<file path="src/rtl/prog_loader_if.sv">
// rtl/prog_loader_if.sv - byte stream, instruction RAM write port and load status bundle
interface prog_loader_if #(
   parameter int AW = 8
);
   logic          start;
   logic [7:0]    in_data;
   logic          in_valid;
   logic          in_ready;
   logic          mem_we;
   logic [AW-1:0] mem_addr;
   logic [31:0]   mem_wdata;
   logic          core_hold;
   logic          done;
   logic          err;
   logic [15:0]   words;

   // loader side
   modport master (
      input  start, in_data, in_valid,
      output in_ready, mem_we, mem_addr, mem_wdata, core_hold, done, err, words
   );

   // stream source / RAM / core side
   modport slave (
      output start, in_data, in_valid,
      input  in_ready, mem_we, mem_addr, mem_wdata, core_hold, done, err, words
   );
endinterface

</file>
<file path="src/rtl/prog_loader.sv">
// rtl/prog_loader.sv - boot-time instruction RAM loader from a little-endian byte stream
module prog_loader #(
   parameter int DEPTH = 256,
   parameter int AW    = 8
) (
   input  logic          clk,
   input  logic          rst,
   prog_loader_if.master bus
);
   typedef enum logic [2:0] {
      LEN_LO,
      LEN_HI,
      DATA,
      DONE,
      ERR
   } state_t;

   localparam logic [16:0] DEPTH_W = 17'(DEPTH);

   state_t        state_q, state_d;
   logic [7:0]    cnt_lo_q, cnt_lo_d;
   logic [15:0]   count_q, count_d;
   logic [1:0]    idx_q, idx_d;
   logic [23:0]   buf_q, buf_d;
   logic          mem_we_q, mem_we_d;
   logic [AW-1:0] mem_addr_q, mem_addr_d;
   logic [31:0]   mem_wdata_q, mem_wdata_d;
   logic          core_hold_q, core_hold_d;
   logic          done_q, done_d;
   logic          err_q, err_d;
   logic [15:0]   words_q, words_d;

   logic          in_ready;
   logic          accept;
   logic [15:0]   hdr_n;

   // ready is a pure decode of the state register so it never depends on in_valid
   always_comb begin
      in_ready = (state_q == LEN_LO) || (state_q == LEN_HI) || (state_q == DATA);
      accept   = in_ready && bus.in_valid;
      hdr_n    = {bus.in_data, cnt_lo_q};
   end

   // next-state, byte assembly and write-pulse generation
   always_comb begin
      state_d     = state_q;
      cnt_lo_d    = cnt_lo_q;
      count_d     = count_q;
      idx_d       = idx_q;
      buf_d       = buf_q;
      mem_we_d    = 1'b0;
      mem_addr_d  = mem_addr_q;
      mem_wdata_d = mem_wdata_q;
      core_hold_d = core_hold_q;
      done_d      = done_q;
      err_d       = err_q;
      words_d     = words_q;

      case (state_q)
         LEN_LO: begin
            if (accept) begin
               cnt_lo_d = bus.in_data;
               state_d  = LEN_HI;
            end
         end
         LEN_HI: begin
            if (accept) begin
               count_d = hdr_n;
               idx_d   = 2'd0;
               if (hdr_n == 16'd0) begin
                  state_d = DONE;
               end else if ({1'b0, hdr_n} > DEPTH_W) begin
                  state_d = ERR;
                  err_d   = 1'b1;
               end else begin
                  state_d = DATA;
               end
            end
         end
         DATA: begin
            if (accept) begin
               case (idx_q)
                  2'd0: buf_d[7:0]   = bus.in_data;
                  2'd1: buf_d[15:8]  = bus.in_data;
                  2'd2: buf_d[23:16] = bus.in_data;
                  default: begin
                     // the write address is the number of words already written
                     mem_wdata_d = {bus.in_data, buf_q};
                     mem_addr_d  = words_q[AW-1:0];
                     mem_we_d    = 1'b1;
                     words_d     = words_q + 16'd1;
                     if ((words_q + 16'd1) == count_q) begin
                        state_d = DONE;
                     end
                  end
               endcase
               idx_d = idx_q + 2'd1;
            end
         end
         DONE: begin
            // release lags DONE entry by one cycle so the last write lands first
            done_d      = 1'b1;
            core_hold_d = 1'b0;
            if (bus.start) begin
               state_d     = LEN_LO;
               done_d      = 1'b0;
               core_hold_d = 1'b1;
               words_d     = 16'd0;
               mem_addr_d  = '0;
               idx_d       = 2'd0;
            end
         end
         ERR: begin
            if (bus.start) begin
               state_d     = LEN_LO;
               err_d       = 1'b0;
               core_hold_d = 1'b1;
               words_d     = 16'd0;
               mem_addr_d  = '0;
               idx_d       = 2'd0;
            end
         end
         default: begin
            state_d = LEN_LO;
         end
      endcase
   end

   // state and output registers
   always_ff @(posedge clk or posedge rst) begin
      if (rst) begin
         state_q     <= LEN_LO;
         cnt_lo_q    <= 8'd0;
         count_q     <= 16'd0;
         idx_q       <= 2'd0;
         buf_q       <= 24'd0;
         mem_we_q    <= 1'b0;
         mem_addr_q  <= '0;
         mem_wdata_q <= 32'd0;
         core_hold_q <= 1'b1;
         done_q      <= 1'b0;
         err_q       <= 1'b0;
         words_q     <= 16'd0;
      end else begin
         state_q     <= state_d;
         cnt_lo_q    <= cnt_lo_d;
         count_q     <= count_d;
         idx_q       <= idx_d;
         buf_q       <= buf_d;
         mem_we_q    <= mem_we_d;
         mem_addr_q  <= mem_addr_d;
         mem_wdata_q <= mem_wdata_d;
         core_hold_q <= core_hold_d;
         done_q      <= done_d;
         err_q       <= err_d;
         words_q     <= words_d;
      end
   end

   assign bus.in_ready  = in_ready;
   assign bus.mem_we    = mem_we_q;
   assign bus.mem_addr  = mem_addr_q;
   assign bus.mem_wdata = mem_wdata_q;
   assign bus.core_hold = core_hold_q;
   assign bus.done      = done_q;
   assign bus.err       = err_q;
   assign bus.words     = words_q;
endmodule
</file>
<file path="src/flat_wrapper.sv">
// flat-port wrapper written by rule: the top's interface ports become plain ports
module prog_loader_flat 
#(
   parameter int DEPTH = 256,
   parameter int AW    = 8
)
  (clk, rst, bus_start, bus_in_data, bus_in_valid, bus_in_ready, bus_mem_we, bus_mem_addr, bus_mem_wdata, bus_core_hold, bus_done, bus_err, bus_words);
  prog_loader_if #(.AW(AW)) bus_i ();
  input  logic clk;
  input  logic rst;
  input wire logic [$bits(bus_i.start)-1:0] bus_start;
  input wire logic [$bits(bus_i.in_data)-1:0] bus_in_data;
  input wire logic [$bits(bus_i.in_valid)-1:0] bus_in_valid;
  output wire logic [$bits(bus_i.in_ready)-1:0] bus_in_ready;
  output wire logic [$bits(bus_i.mem_we)-1:0] bus_mem_we;
  output wire logic [$bits(bus_i.mem_addr)-1:0] bus_mem_addr;
  output wire logic [$bits(bus_i.mem_wdata)-1:0] bus_mem_wdata;
  output wire logic [$bits(bus_i.core_hold)-1:0] bus_core_hold;
  output wire logic [$bits(bus_i.done)-1:0] bus_done;
  output wire logic [$bits(bus_i.err)-1:0] bus_err;
  output wire logic [$bits(bus_i.words)-1:0] bus_words;
  assign bus_i.start = bus_start;
  assign bus_i.in_data = bus_in_data;
  assign bus_i.in_valid = bus_in_valid;
  assign bus_in_ready = bus_i.in_ready;
  assign bus_mem_we = bus_i.mem_we;
  assign bus_mem_addr = bus_i.mem_addr;
  assign bus_mem_wdata = bus_i.mem_wdata;
  assign bus_core_hold = bus_i.core_hold;
  assign bus_done = bus_i.done;
  assign bus_err = bus_i.err;
  assign bus_words = bus_i.words;
  prog_loader #(.DEPTH(DEPTH), .AW(AW)) u_core (.clk(clk), .rst(rst), .bus(bus_i));
endmodule
</file>
<file path="config.mk">
export PLATFORM = ihp-sg13g2
export DESIGN_NAME = prog_loader_flat
export DESIGN_NICKNAME = d
export VERILOG_FILES = /design/src/rtl/prog_loader_if.sv /design/src/rtl/prog_loader.sv /design/src/flat_wrapper.sv
export SDC_FILE = /design/constraint.sdc
export NUM_CORES = 1
export LEC_CHECK = 0
export BUFFER_PORTS_ARGS = -buffer_cell sg13g2_buf_2
export CAP_MARGIN = 20
export CORE_MARGIN = 20
export CORE_UTILIZATION = 35
export CTS_CLUSTER_SIZE = 4
export DETAILED_ROUTE_END_ITERATION = 16
export GPL_TIMING_DRIVEN = 0
export HOLD_SLACK_MARGIN = 0.03
export PLACE_DENSITY_LB_ADDON = 0.2
export SKIP_CTS_REPAIR_TIMING = 1
export SYNTH_ARGS = -nofsm -noshare
export SYNTH_HDL_FRONTEND = slang
export SYNTH_SLANG_ARGS = --single-unit
export TNS_END_PERCENT = 100
</file>
<file path="constraint.sdc">
create_clock -name clk -period 2.9 [get_ports clk]
set_input_delay 0.435 -clock clk [delete_from_list [all_inputs] [get_ports clk]]
set_output_delay 0.435 -clock clk [all_outputs]
set_load 0.1 [all_outputs]
</file>
# Word-level counts from Yosys, hierarchy flattened
# Index checks and enable logic that the tools add are counted.
dict set report word_totals {
  reg_bits 113
  latchBits 0
  mem_bits_rw 0
  romBits 0
  inputBits 12
  output_inout_bits 61
  word_cells 90
  n_memories 0
}
dict set report classes {
  n_addsub 2
  multipliers 0
  div_mod_pow 0
  n_lt_le_gt_ge 1
  eq_ne 16
  n_shift 0
  mux 33
  n_bitwise 1
  n_reduce_logical 23
}
# operator count
set op_table {}
lappend op_table {{$mux W16} 3}
lappend op_table {{$pmux W16 S2} 1}
lappend op_table {{$mux W3} 8}
lappend op_table {{$mux W8} 3}
lappend op_table {{$add A16 B1 Y16 const B} 1}
lappend op_table {{$eq A16 B16 Y1} 1}
lappend op_table {{$gt A16 B9 Y1 const B} 1}
lappend op_table {{$logic_not A16 Y1} 1}
lappend op_table {{$pmux W8 S2} 1}
lappend op_table {{$pmux W3 S4} 1}
lappend op_table {{$reduce_and A3 Y1} 4}
lappend op_table {{$mux W1} 10}
lappend op_table {{$ne A2 B2 Y1 const B} 5}
lappend op_table {{$ne A2 B1 Y1 const B} 4}
lappend op_table {{$reduce_and A4 Y1} 2}
lappend op_table {{$eq A3 B2 Y1 const B} 2}
lappend op_table {{$mux W2} 3}
lappend op_table {{$pmux W2 S3} 1}
lappend op_table {{$reduce_and A2 Y1} 3}
lappend op_table {{$reduce_and A6 Y1} 1}
lappend op_table {{$reduce_bool A2 Y1} 3}
lappend op_table {{$reduce_and A5 Y1} 1}
lappend op_table {{$pmux W1 S2} 2}
lappend op_table {{$eq A3 B1 Y1 const B} 1}
lappend op_table {{12 further kinds} 13}

# Logic depth before layout (Yosys ltp)
dict set report depth {
  depth_word 6
  ltp_mapped 9
  depth_no_buf 6
}

# Least setup slack after synthesis
# OpenSTA, ideal clock, no wires.
dict set report synth_path {
  kind {flip-flop to flip-flop}
  start {register u_core.words_q[7] (netlist: u_core.bus.words[7])}
  end {register u_core.state_q[0]}
  setup_time_ns 0.124
  arrival_ns 1.609
  required_ns 2.776
  path_slack_ns 1.168
  path_stages_with_launch 9
  n_path_buf 2
  period_less_slack_ns 1.732
  cell_sequence {dfrbpq_1 buf_4 nand4_1 buf_2 nor4_2 mux2_1 a22oi_1 nand4_1 a21oi_1}
}
dict set report synth_between {
  elab_chain_cells 4
}
# element line
set synth_lines {}
lappend synth_lines {{start: declaration} prog_loader.sv:31} ;# logic [15:0] words_q, words_d;
lappend synth_lines {{start signal: assignment} prog_loader.sv:156} ;# words_q <= words_d;
lappend synth_lines {{$add A16 B1 Y16} prog_loader.sv:92} ;# if ((words_q + 16'd1) == count_q) begin
lappend synth_lines {{$eq A16 B16 Y1} prog_loader.sv:92}
lappend synth_lines {{$ne A2 B2 Y1 (no source line)} n/a}
lappend synth_lines {{$reduce_and A6 Y1 (no source line)} n/a}
lappend synth_lines {{end signal: assignment} prog_loader.sv:145} ;# state_q <= state_d;
lappend synth_lines {{end: declaration} prog_loader.sv:20} ;# state_t state_q, state_d;
# No other way between the ends.
# A chain may end at the register's enable or synchronous reset.

# Worst setup path after layout
dict set report layout_path {
  start {register u_core.state_q[0]}
  end {register u_core.words_q[11] (netlist: u_core.bus.words[11])}
}
dict set report layout_between {
  elab_chain_cells 6
  word_cells_on_any_way 15
  classes_between {eq/ne: 7; mux: 1; reduce/logical: 7}
}
# element line
set layout_lines {}
lappend layout_lines {{$eq A3 B1 Y1 / $logic_not A3 Y1 (equally long branches)} prog_loader.sv:39} ;# in_ready = (state_q == LEN_LO) || (state_q == LEN_HI) || (state_q == DATA);
lappend layout_lines {{$logic_or A1 B1 Y1 (2 in series)} prog_loader.sv:39}
lappend layout_lines {{$logic_and A1 B1 Y1} prog_loader.sv:40} ;# accept = in_ready && bus.in_valid;
lappend layout_lines {{$ne A2 B1 Y1 (no source line)} n/a}
lappend layout_lines {{$reduce_and A4 Y1 (no source line)} n/a}
# Several ways; a longest one is shown, not always the timed one.

==> run_results.csv <==
group,metric,value,unit
outcome,run_status,"finished, violations left",
outcome,violations,"fanout limit",
synth,synth_top_cell_area_share,57.31,%
detailed_routing,vias,3941,
timing,skew,0.005379,ns
hold_path,holdCritPathClass,"flip-flop to flip-flop",
timing,setup_viol,0,
setup_path,criticalPathCategory,"flip-flop to flip-flop",
placement,placed_cells_incl_taps,564,
timing,drv_fanout,1,
synth,yosysTopAreaCell,"sg13g2_dfrbpq_1",
timing,finalCriticalPeriod,1.989,ns
synth,synth_simple_gate_area_share,11.95,%
floorplan,chipWidth,206.1,µm
power,power-per-cell-area,440.9,mW/mm²
detailed_routing,drt_first_pass_iters,4,
grt,grt_first_pass_wirelength,30120,µm
clock_tree,ctsRootBufferMaster,"sg13g2_buf_8",
timing,slew_margin_rel,88.03,%
power,ir_worst_vdd,6415,µV
synth,synth_compound_gate_area_share,6.383,%
detailed_routing,wirelength,19710,µm
timing,number_of_pins_exceeding_their_max_slew_limit_in_the_final_report,0,
detailed_routing,routed-wl-metal3,9342,µm
synth,synth_warnings,1,
placement,place_congestion,0.5002,
clock_tree,worst_skew_late_latency,0.36,ns
synth,yosys-top-cells-area,"sg13g2_dfrbpq_1, sg13g2_mux2_1, sg13g2_o21ai_1, sg13g2_nand2_1, sg13g2_nand3_1",
timing,timing_hold_violations_final,0,
final_layout,mostFrequentLayoutCell,"sg13g2_dfrbpq_1",
final_layout,final_net_count,627,
detailed_routing,metal4_length,221,µm
final_layout,layout.cells.non_filler,628,
floorplan,floorplan.die_area,0.04249,mm²
placement,dp_hpwl,14260,µm
setup_path,cp-start-kind,"flip-flop",
final_layout,fill_cells,1570,
timing,worst_slack,0.9105,ns
grt,grt_antenna_before_repair,0,
synth,syn-cell-area,0.009660,mm²
clock_tree,cts_max_level,5,
placement,io_buffer_count,63,
detailed_routing,drt_drc_violations_left,0,
clock_tree,cts_tree,"done",
synth,post_synth_num_cell_types,32,
floorplan,row_cnt,43,
setup_path,cp_data_arrival_time,2.21,ns
floorplan,core_area,0.02692,mm²
detailed_routing,detail_route.wl_per_cell,31.38,µm
setup_path,end_kind,"flip-flop",
synth,postSynthNetCount,475,
synth,synth_seq_cells,113,
detailed_routing,vias_per_cell,6.275,
timing,rsz0062_at_grt,"false",
clock_tree,cts_buffers,49,
detailed_routing,final_antenna_net_count,0,
synth,synth_sequential_area_ratio,57.31,%
synth,post_synth_inst_count,463,
synth,post_synth.cell_area_avg,20.86,µm²
timing,worst_slew_pin_slew,0.3001,ns
final_layout,area_delta_synth_final,25.19,%
final_layout,top_library_cells_by_usage_in_the_layout_fill_and_taps_aside,"sg13g2_dfrbpq_1, sg13g2_mux2_1, sg13g2_buf_2, sg13g2_buf_1, sg13g2_buf_8",
grt,global_route.usage.total,6.380,%
synth,postSynth.topFlopCell,"sg13g2_dfrbpq_1",
timing,fmaxAchievable,502.6,MHz
run,cap_viol_max_count,0,
clock_tree,clk_transition_reported_paths,0.02,ns
power,power.static_leakage,1016,nW
grt,grt_remaining_overflow,0,
floorplan,die-height,206.1,µm
final_layout,drive_gt1_share,22.45,%
final_layout,antenna_cells_inserted,0,
placement,post-place-ws,0.9017,ns
grt,maximum_number_of_pins_on_one_net_before_global_route_repair,17,
floorplan,tap-cell-count,0,
detailed_routing,drt_first_iter_violations,171,
synth,synthXorXnorAreaFrac,2.404,%
clock_tree,clock_sinks,113,
grt,first_global_vias,4210,
floorplan,initial_core_util,35.89,%
floorplan,top_level_ports,73,
setup_path,critical_path_peak_fanout,8,
timing,portion_of_the_clock_cycle_consumed_by_the_worst_path_in_the_final_layout,68.60,%
clock_tree,clock_tree.buffer_depth,3,
synth,synth_mux_area_share,16.15,%
setup_path,cp.required,3.12,ns
detailed_routing,routedLengthmetal2,10150,µm
synth,synth_comb_area_leader,"multiplexers",
==> critical path, cell delays in order, from the launching register on <==
cell             delay (ns)
sg13g2_dfrbpq_1        0.17
sg13g2_buf_4           0.07
sg13g2_buf_1           0.13
sg13g2_nor2b_1         0.17
sg13g2_and2_1          0.15
sg13g2_nand3_1         0.10
sg13g2_buf_4           0.11
sg13g2_buf_1           0.18
sg13g2_inv_2           0.15
sg13g2_buf_8           0.11
sg13g2_buf_1           0.24
sg13g2_nand3_1         0.14
sg13g2_o21ai_1         0.11
==> sequential cells by signal (all words and copies together) (netlist names) <==
| name | flops |
|---|---|
| u_core.buf_q | 24 |
| u_core.count_q | 16 |
| u_core.bus.err | 1 |
| u_core.bus.mem_addr | 8 |
| u_core.state_q | 3 |
| u_core.cnt_lo_q | 8 |
| u_core.bus.words | 16 |
| u_core.idx_q | 2 |
| u_core.bus.mem_we | 1 |
| u_core.bus.done | 1 |
| u_core.bus.mem_wdata | 32 |
| u_core.bus.core_hold | 1 |
==> power by group <==
part           internal [mW]  switching, mW  total [mW]
combinational          0.278          0.290       0.568
sequential              2.37          0.102        2.48
clock                   1.65          0.640        2.29
total                   4.30           1.03        5.33
==> layer usage <==
metal	vias to the layer above	share of wire [%]	track usage, %
Metal5	-	0	0
Metal3	41	47	10.83
Metal1	2030	-	-
Metal4	0	1.1	0
Metal2	1870	51	15.14
==> cells by family after synthesis <==
logic type | after synthesis
AND/OR/NAND/NOR | 124
flip-flops | 113
multiplexers | 86
AO/OA/AOI/OAI | 63
buffers and inverters | 61
XOR/XNOR | 16
==> through the flow <==
step / cell area (µm²) / power [mW] / util (%) / setup TNS [ns] / hold slack (ns)
6_report: 12090 / 5.331 / 44.93 / 0 / 0.3058
5_1_grt: 12090 / 5.503 / 44.93 / 0 / 0.3001
4_1_cts: 12090 / 5.353 / 44.93 / 0 / 0.2889
3_5_place_dp: 10510 / 3.055 / 39.04 / 0 / 0.2838
3_3_place_gp: 10230 / 3.032 / 38.01 / -50.86 / 0.2830
2_1_floorplan: 9660 / 2.921 / - / 0 / 0.2911
==> Yosys cell counts (5+ instances only) <==
master and n:
sg13g2_dfrbpq_1 113, sg13g2_mux2_1 86, sg13g2_o21ai_1 32, sg13g2_nand2_1 31, sg13g2_buf_1 17, sg13g2_inv_1 17
sg13g2_nand3_1 17, sg13g2_a21oi_1 16, sg13g2_nor2_1 16, sg13g2_buf_2 14, sg13g2_nor2b_1 11, sg13g2_a22oi_1 9
sg13g2_buf_4 8, sg13g2_nand3b_1 8, sg13g2_nand4_1 8, sg13g2_nor3_1 8, sg13g2_xnor2_1 8, sg13g2_xor2_1 8
sg13g2_nor4_1 5
==> cell type report <==
| class | instances | area, µm² | area share [%] |
|---|---|---|---|
| buffer | 43 | 460.9 | 3.811 |
| clock buffer | 49 | 1504 | 12.44 |
| clock inverter | 15 | 81.65 | 0.6752 |
| inverter | 18 | 99.79 | 0.8252 |
| multi-input combinational | 289 | 3563 | 29.47 |
| sequential | 113 | 5536 | 45.78 |
| timing repair buffer | 101 | 847.3 | 7.007 |
==> final timing paths <==
check | startpoint | endpoint | slack (ns) | cells after the start
max | u_core.state_q[0] | u_core.bus.words[11] | 0.91 | 12
min | u_core.bus.done | u_core.bus.done | 0.31 | 2
max reg2reg | u_core.state_q[0] | u_core.bus.words[11] | 0.91 | 12
min reg2reg | u_core.bus.done | u_core.bus.done | 0.31 | 2
max in group asynchronous | rst | u_core.bus.mem_addr[1] | 1.59 | 6
min in group asynchronous | rst | u_core.bus.words[9] | 0.47 | 3
(Power assumes the default switching activity.)
